[config.mk]
export PLATFORM = asap7
export DESIGN_NAME = nibble_pack32
export DESIGN_NICKNAME = d
export VERILOG_FILES = /design/src/rtl/nibble_pack32.sv
export SDC_FILE = /design/constraint.sdc
export NUM_CORES = 1
export LEC_CHECK = 0
export ABC_AREA = 1
export BUFFER_PORTS_ARGS = -buffer_cell BUFx2_ASAP7_75t_R
export CAP_MARGIN = 10
export CORE_MARGIN = 1.5
export CORE_UTILIZATION = 40
export CORNER = BC
export CTS_CLUSTER_DIAMETER = 15
export DETAILED_ROUTE_END_ITERATION = 8
export PLACE_DENSITY = 0.58
export SETUP_SLACK_MARGIN = 40.0
export SLEW_MARGIN = 20
export SYNTH_ARGS = -nofsm -noshare
export SYNTH_HDL_FRONTEND = slang
export SYNTH_SLANG_ARGS = --single-unit
[constraint.sdc]
# times in ps, capacitances in fF
create_clock -name CLK -period 600 [get_ports CLK]
set_clock_uncertainty 15 [all_clocks]
set_input_delay 30 -clock CLK [delete_from_list [all_inputs] [get_ports CLK]]
set_output_delay 30 -clock CLK [all_outputs]
set_load 1 [all_outputs]
[src/rtl/nibble_pack32.sv]
// -----------------------------------------------------------------------------
// nibble_pack32
//   Collects a stream of 4-bit nibbles and packs them into 4*NPW-bit words.
//   The first nibble of a word lands in the MSBs. A single output register
//   holds the finished word until the consumer takes it, so the nibble side
//   can keep filling the next word while that word waits. A FLUSH pulse emits
//   a partial word with zero padding in the LSBs.
//
// Parameters
//   NPW           nibbles per word (default 8 -> 32-bit words)
//
// Ports
//   CLK           clock, rising edge
//   RESET         asynchronous, active-high reset
//   NIBBLE_IN     incoming nibble
//   NIBBLE_VALID  NIBBLE_IN is valid this cycle
//   NIBBLE_READY  block can accept a nibble this cycle (registered, no path
//                 from WORD_READY)
//   FLUSH         single-cycle request to emit the partial word
//   WORD_OUT      assembled word
//   WORD_VALID    WORD_OUT holds a word the consumer has not yet taken
//   WORD_READY    consumer takes WORD_OUT this cycle
//   MAX_NIBBLE    largest nibble in WORD_OUT
//
// Configuration
//   NIBBLE_PACK_MAX_EN  when defined, tracks the largest accepted nibble of
//                       each word and registers it alongside WORD_OUT.
//                       When undefined, MAX_NIBBLE is tied to zero.
// -----------------------------------------------------------------------------
module nibble_pack32 #(
    parameter int NPW = 8
) (
    input  logic             CLK,
    input  logic             RESET,
    input  logic [3:0]       NIBBLE_IN,
    input  logic             NIBBLE_VALID,
    output logic             NIBBLE_READY,
    input  logic             FLUSH,
    output logic [4*NPW-1:0] WORD_OUT,
    output logic             WORD_VALID,
    input  logic             WORD_READY,
    output logic [3:0]       MAX_NIBBLE
);

    localparam int W   = 4 * NPW;
    localparam int CW  = (NPW > 1) ? $clog2(NPW) : 1;
    localparam int CW1 = CW + 1;
    localparam logic [CW-1:0] LAST  = CW'(NPW - 1);
    localparam logic [CW:0]   NPW_L = CW1'(NPW);

    // STALL: the last nibble slot is reached but the output register is full.
    typedef enum logic {FILL, STALL} state_t;

    state_t        state_q, state_d;
    logic [W-1:0]  acc_q, acc_d;
    logic [CW-1:0] cnt_q, cnt_d;
    logic [W-1:0]  word_q, word_d;
    logic          wv_q, wv_d;
    logic          pend_q, pend_d;

    logic          accept, take, complete, flush_req, word_load;
    logic [W-1:0]  acc_shift, acc_in;
    logic [CW:0]   n_nib;

    assign NIBBLE_READY = (state_q == FILL) && !RESET;
    assign WORD_OUT     = word_q;
    assign WORD_VALID   = wv_q;

    assign accept    = NIBBLE_VALID && NIBBLE_READY;
    assign take      = wv_q && WORD_READY;
    assign complete  = accept && (cnt_q == LAST);
    assign flush_req = FLUSH || pend_q;
    assign acc_shift = {acc_q[W-5:0], NIBBLE_IN};
    // A nibble accepted alongside a flush belongs to the flushed word.
    assign acc_in    = accept ? acc_shift : acc_q;
    assign n_nib     = {1'b0, cnt_q} + CW1'(accept);

    // NOTE: every variable written here gets a default first, so no path
    // leaves it unassigned and no latch is inferred.
    always_comb begin
        acc_d     = acc_q;
        cnt_d     = cnt_q;
        word_d    = word_q;
        wv_d      = wv_q;
        pend_d    = pend_q;
        word_load = 1'b0;

        if (take) begin
            wv_d = 1'b0;
        end

        if (complete) begin
            word_d    = acc_shift;
            wv_d      = 1'b1;
            acc_d     = '0;
            cnt_d     = '0;
            word_load = 1'b1;
        end else if (accept) begin
            acc_d = acc_shift;
            cnt_d = cnt_q + CW'(1);
        end

        // A flush against a full output register waits in pend_q; it runs
        // on the first cycle the register is empty.
        if (flush_req) begin
            if (wv_q) begin
                pend_d = 1'b1;
            end else begin
                pend_d = 1'b0;
                if (!complete && (n_nib != '0)) begin
                    word_d    = acc_in << {NPW_L - n_nib, 2'b00};
                    wv_d      = 1'b1;
                    acc_d     = '0;
                    cnt_d     = '0;
                    word_load = 1'b1;
                end
            end
        end

        state_d = ((cnt_d == LAST) && wv_d) ? STALL : FILL;
    end

    // NOTE: sequential state uses non-blocking assignments so every register
    // samples the pre-edge values regardless of statement order.
    always_ff @(posedge CLK or posedge RESET) begin
        if (RESET) begin
            state_q <= FILL;
            acc_q   <= '0;
            cnt_q   <= '0;
            word_q  <= '0;
            wv_q    <= 1'b0;
            pend_q  <= 1'b0;
        end else begin
            state_q <= state_d;
            acc_q   <= acc_d;
            cnt_q   <= cnt_d;
            word_q  <= word_d;
            wv_q    <= wv_d;
            pend_q  <= pend_d;
        end
    end

`ifdef NIBBLE_PACK_MAX_EN
    logic [3:0] run_max_q, run_max_d, run_in;
    logic [3:0] max_q, max_d;

    assign run_in     = (accept && (NIBBLE_IN > run_max_q)) ? NIBBLE_IN : run_max_q;
    assign MAX_NIBBLE = max_q;

    // Pad zeros never enter run_in, so they cannot raise the maximum.
    always_comb begin
        run_max_d = run_in;
        max_d     = max_q;
        if (word_load) begin
            max_d     = run_in;
            run_max_d = '0;
        end
    end

    always_ff @(posedge CLK or posedge RESET) begin
        if (RESET) begin
            run_max_q <= '0;
            max_q     <= '0;
        end else begin
            run_max_q <= run_max_d;
            max_q     <= max_d;
        end
    end
`else
    assign MAX_NIBBLE = 4'h0;
`endif

`ifndef SYNTHESIS
    // A word can only complete into an empty register, so it never meets a take.
    a_no_complete_on_take : assert property (
        @(posedge CLK) disable iff (RESET) !(complete && take)
    );
`endif

endmodule

==> results of run 1 <==
## registers in the layout, summed over array words and instances, names as in the netlist
register	count
WORD_VALID	1
cnt_q	3
pend_q	1
acc_q	31
state_q	1
WORD_OUT	32
## critical path: cells and delay by family
family / cells / cell delay, ps
AO/OA/AOI/OAI: 2 / 29
XOR/XNOR: 2 / 130
AND/OR/NAND/NOR: 3 / 138
buffers and inverters: 4 / 115
## per-layer routing
layer,up-vias,track usage,wire [um]
M7,-,0,0
M2,3051,0.1779,716
M3,259,0.1588,905
M1,2061,-,-
M4,49,0.01448,101
M5,2,0.02067,45
M6,0,0,0
## cells in the mapped netlist (10+ instances only)
cell,count,area share
NAND2x1,152,0.17
INVx1,84,0.048
NOR2x1,71,0.081
DFFASRHQNx1,69,0.34
OAI21x1,41,0.063
AND3x1,37,0.042
AOI21x1,35,0.053
AO21x1,24,0.027
BUFx2,24,0.023
NAND3x1,22,0.046
AND2x2,14,0.016
BUFx3,10,0.011
## area by class of cell
type	instances	area (sq um)
Timing Repair Buffer	54	4.010
Sequential cell	69	26.16
Clock inverter	2	0.1458
Tap cell	100	2.916
Fill cell	1025	100.7
Clock buffer	14	1.808
Inverter	89	3.980
Multi-Input combinational cell	429	43.03
Tie cell	73	3.193
## worst paths after layout
path                                 to  slack (ps)  depth (start not counted)
hold / removal                   pend_q           5                          5
setup / recovery           WORD_OUT[19]         159                         11
setup reg to reg           WORD_OUT[19]         181                          8
min in group asynchronous        pend_q           6                          3
max in group asynchronous      acc_q[4]         476                          4
hold reg to reg             WORD_OUT[7]          24                          1
## logic make-up (layout without fill, tap and decap cells)
group / after synthesis / after routing
other: 2 / 73
XOR/XNOR: 9 / 9
buffers and inverters: 128 / 159
flip-flops: 69 / 69
AND/OR/NAND/NOR: 305 / 305
AO/OA/AOI/OAI: 115 / 115
## power breakdown
| part | switching [mW] | total (mW) | internal, mW |
|---|---|---|---|
| sequential | 0.0209 | 0.216 | 0.195 |
| clock | 0.0624 | 0.139 | 0.0767 |
| combinational | 0.380 | 0.562 | 0.182 |
## metrics by stage
stage / total power, mW / cell area (sq um)
after CTS: 0.9195 / 85.23
final: 0.9166 / 85.23
after global routing: 0.9516 / 85.23
after detailed placement: 0.7788 / 82.77
after floorplan: 0.7231 / 79.56
after global placement: 0.7772 / 82.77
==> flow_summary_export.csv, run 1 <==
group,metric,value,unit
outcome,run_status,"finished clean",
synthesis,postSynth.asyncResetShare,1.000,
synthesis,simple_gate_area_share_of_the_yosys_netlist,0.3766,
setup_path,timing.critical_path.slowest_stage_cell,"NAND3x2",
clocking,insertion_delay,47,ps
global_routing,grt_pass1_wl,2.737,mm
final_layout,finish.net_count,734,
setup_path,worstSetupPathType,"input pin to flop",
detailed_routing,route.detailed.drc,0,
clocking,ctsLongestPathBuffers,2,
clocking,post_cts_resized,0,
detailed_routing,1st_iter_drt_viols,120,
clocking,clk_pin_slew_worst_paths,17,ps
synthesis,ys_warn_count,1,
pwr,vdd.ir_drop.worst,3079,uV
clocking,clock_root_buffer,"BUFx4",
timing,timing.setup.tns,0,ps
hold_path,worst_hold_path_type,"input pin to flop",
setup_path,path_max_fanout,40,
place,pre_cts_slack,119.3,ps
timing,tightestPinTransition,146.8,ps
synthesis,synth.lib_cells_used.distinct,29,
pwr,power_leakage,43.42,nW
clocking,cts_made_buffers,9,
synthesis,postSynthRegisterBits,69,
synthesis,synthesis.instances,628,
setup_path,timing.critical_path.arrival,459,ps
floorplan,die_area,283.1,sq um
floorplan,num_rows,50,
global_routing,globalRouteTotalUtil,0.07684,
final_layout,most_common_library_cell_in_the_layout_ignoring_fill_and_taps,"NAND2x1",
place,port-buffer-count,42,
setup_path,critical_path.startpoint,"RESET",
final_layout,post_layout_nonfiller_instances,830,
place,hpwl,1.337,mm
synthesis,synth_adder_area_share,0,
synthesis,synth_ff_type,"DFFASRHQNx1",
place,dp_cells,807,
floorplan,die_height,16.83,um
pwr,powerDensity,10750,nW/um^2
final_layout,antennaDiodeCount,0,
detailed_routing,route.final.wire_length,1.768,mm
floorplan,top_level_ports,47,
synthesis,synth-compound-area-share,0.1665,
floorplan,die-width,16.83,um
floorplan,floorplan.initialDensity,0.4113,
setup_path,crit_path_cell_trace,"BUFx2 -> BUFx2 -> INVx2 -> NAND3x2 -> BUFx3 -> XOR2x2 -> NAND2x2 -> XOR2x2 -> AOI21x1 -> NAND2x1 -> AOI21x1",
setup_path,start_of_the_worst_register_to_register_path,"state_q",
setup_path,cpPeakStageDelay,79,ps
clocking,numClockSinks,69,
final_layout,post_route_cells_drive_above_1_share,0.1575,
setup_path,worstSetupStartpointType,"input pin",
timing,final-max-slew-violation-count,0,
final_layout,syn_to_final_growth,11.48,%
detailed_routing,vias,5422,
timing,min_period_over_period,0.7357,
clocking,postCtsSetupBuffers,0,
synthesis,synth_area_per_cell,0.1217,sq um
timing,slew_headroom,0.5412,
synthesis,main_combinational_cell_family_by_area_after_synthesis,"simple AND/OR/NAND/NOR gates",
timing,final.min_clock_period,441.4,ps
detailed_routing,antenna_violating_nets_post_route,0,
floorplan,fp.coreArea,185.9,sq um
timing,fin_worst_hold_slack,4.556,ps
detailed_routing,drtPass1Iterations,4,
global_routing,grt_pass1_vias,5033,
setup_path,critPathRequiredTime,618,ps
detailed_routing,vias_per_cell,6.533,
timing,timing.final.setup_violations,0,
detailed_routing,wl_per_cell,2.130,um
clocking,h_tree_depth_reported_by_cts,3,
synthesis,syn-cell-area,76.46,sq um
place,gp_routability_congestion,0.5508,
timing,grt_setup_unrepaired,"no",
timing,fmax,2.266,GHz
synthesis,xor_xnor_cell_area_share_of_the_yosys_netlist,0.01888,
global_routing,global_route.overflow_total,0,
global_routing,grt_start_max_net_pins,53,
run,maxCapViolations,0,
timing,hold_violations,0,
timing,fin_ws,158.6,ps
final_layout,highest_count_cells_in_the_layout_ignoring_fill_and_taps,"151 x NAND2x1, 84 x INVx1, 71 x NOR2x1, 69 x DFFASRHQNx1, 69 x TIEHIx1",
clocking,cts_hold_buf,7,
synthesis,part_of_the_yosys_area_used_for_sequential_elements,0.3421,
setup_path,critPathCaptureType,"flop",
clocking,cts_tree,"done",
final_layout,layout.core_utilization,0.4585,
hold_path,min_from,"FLUSH",
Note: power is estimated with default switching activity, not from simulation.
==> run 2, diff against run 1 <==
--- a/config.mk
+++ b/config.mk
@@ -13,7 +13,7 @@
 export CORNER = BC
 export CTS_CLUSTER_DIAMETER = 15
 export DETAILED_ROUTE_END_ITERATION = 8
-export PLACE_DENSITY = 0.58
+export PLACE_DENSITY = 0.6
 export SETUP_SLACK_MARGIN = 40.0
 export SLEW_MARGIN = 20
 export SYNTH_ARGS = -nofsm -noshare
==> constraint.sdc (replaced) <==
# times in ps, capacitances in fF
create_clock -name CLK -period 402 [get_ports CLK]
set_clock_uncertainty 15 [all_clocks]
set_input_delay 20.1 -clock CLK [delete_from_list [all_inputs] [get_ports CLK]]
set_output_delay 20.1 -clock CLK [all_outputs]
set_load 1 [all_outputs]
==> flow_summary_export.csv, run 2 (synthesis results as in run 1) <==
group,metric,value,unit
outcome,run_status,"finished clean",
pwr,p_total,1.393,mW
final_layout,max_ffs_per_register,32,
final_layout,layout.core_utilization,0.4653,
timing,min_period_over_period,0.8421,
final_layout,finish.net_count,745,
pwr,power.combinational.fraction,0.603,
final_layout,postLayoutCellArea,86.49,sq um
timing,grt_setup_unrepaired,"no",
detailed_routing,vias_per_cell,6.421,
floorplan,top_level_ports,47,
floorplan,die-width,16.83,um
final_layout,highest_count_cells_in_the_layout_ignoring_fill_and_taps,"151 x NAND2x1, 84 x INVx1, 71 x NOR2x1, 69 x DFFASRHQNx1, 69 x TIEHIx1",
detailed_routing,route.detailed.drc,0,
setup_path,critical_path.startpoint,"state_q",
clocking,h_tree_depth_reported_by_cts,3,
global_routing,grt_pass1_wl,2.698,mm
timing,fin_worst_hold_slack,5.592,ps
pwr,power_leakage,44.73,nW
clocking,clock_root_buffer,"BUFx4",
timing,hold_violations,0,
detailed_routing,wl_per_cell,2.061,um
floorplan,floorplan.initialDensity,0.4113,
pwr,p_clk_frac,0.166,
setup_path,critPathRequiredTime,420,ps
global_routing,global_route.peak_usage_layer,"M2",
detailed_routing,routedLengthm2,674,um
pwr,power.share.switching,0.4974,
floorplan,num_rows,50,
clocking,insertion_delay,48,ps
pwr,vdd.ir_drop.worst,3638,uV
timing,slew_headroom,0.6038,
global_routing,gr-usage-m3,0.1598,
timing,timing.final.setup_violations,0,
detailed_routing,antenna_violating_nets_post_route,0,
global_routing,global_route.overflow_total,0,
final_layout,most_common_library_cell_in_the_layout_ignoring_fill_and_taps,"NAND2x1",
place,instance_area_at_placement,83.30,sq um
pwr,power.sequential.fraction,0.231,
timing,timing.setup.tns,0,ps
final_layout,post_route_cells_drive_above_1_share,0.1700,
pwr,net_switching_component_of_the_power,0.6930,mW
clocking,clk_pin_slew_worst_paths,18,ps
detailed_routing,vias,5400,
global_routing,grt.m2_usage,0.1693,
detailed_routing,detailroute.wirelength.m3,907,um
floorplan,die_area,283.1,sq um
clocking,ctsLongestPathBuffers,2,
run,maxCapViolations,0,
floorplan,fp.coreArea,185.9,sq um
timing,final.min_clock_period,338.5,ps
clocking,cts_tree,"done",
setup_path,timing.critical_path.arrival,357,ps
final_layout,antennaDiodeCount,0,
setup_path,path_max_fanout,33,
pwr,powerDensity,16110,nW/um^2
global_routing,grt.m4_usage,0.01918,
setup_path,start_of_the_worst_register_to_register_path,"state_q",
detailed_routing,route.final.wire_length,1.733,mm
setup_path,worstSetupStartpointType,"flop",
detailed_routing,1st_iter_drt_viols,105,
hold_path,worst_hold_path_type,"input pin to flop",
timing,final-max-slew-violation-count,0,
final_layout,syn_to_final_growth,13.12,%
setup_path,worstSetupPathType,"flop to flop",
clocking,cts_made_buffers,9,
place,gp_routability_congestion,0.5463,
clocking,post_cts_resized,0,
pwr,p_int,0.7002,mW
clocking,numClockSinks,69,
setup_path,critPathCaptureType,"flop",
timing,fmax,2.954,GHz
global_routing,grt_pass1_vias,4900,
place,port-buffer-count,42,
place,hpwl,1.294,mm
global_routing,grt_start_max_net_pins,71,
floorplan,die_height,16.83,um
timing,tightestPinTransition,126.8,ps
hold_path,min_from,"FLUSH",
detailed_routing,drtPass1Iterations,3,
detailed_routing,m4RoutedLength,113,um
global_routing,globalRouteTotalUtil,0.07529,
## run 2: what timing repair did
item                                   CTS  global route
endpoints found under the hold margin   79             0
hold buffers                            14             0
setup buffers                            0             0
## run 2: worst max-delay path: stages, from the launching register on
cell         delay, ps
DFFASRHQNx1         56
NAND3x2             26
BUFx3               37
NAND2x1             14
OAI21x1             17
INVx2               13
NAND2x1             16
NAND2x2             33
BUFx6f              39
AND3x1              19
AOI21x1              9
## run 2: metrics by stage
stage / setup WS, ps / cells
detailed placement: 81.30 / 811
global route: 52.76 / 841
global placement: 86.13 / 811
finish: 63.48 / 841
floorplan: 92.11 / 699
CTS: 77.42 / 841
## run 2: path summary, 6_finish.rpt
kind	cells after the start	slack (ps)	to
min in group asynchronous	5	6	state_q
min reg2reg	1	24	WORD_OUT[7]
max in group asynchronous	5	321	acc_q[1]
max reg2reg	10	63	WORD_OUT[18]
min	6	6	pend_q
max	10	63	WORD_OUT[18]
## run 2: final cells by class
class                      instances  area (sq um)
fill                             995         99.41
multi-input combinational        429         43.03
sequential                        69         26.16
timing repair buffer              65         5.045
inverter                          89         3.980
tie                               73         3.193
tap                              100         2.916
clock buffer                      15         2.100
clock inverter                     1       0.07290
## run 2: routing by layer
metal,up-vias,part of all wire
M3,240,0.52
M1,2083,-
M6,0,0
M7,-,0
M2,3033,0.39
M5,0,0.022
M4,44,0.065
## run 2: power groups by stage
stage	Clock [mW]	Sequential [mW]	Combinational (mW)
finish	0.231	0.321	0.841
global route	0.242	0.324	0.881
CTS	0.234	0.322	0.844
detailed placement	0	0.328	0.837
global placement	0	0.327	0.834
floorplan	0	0.321	0.758
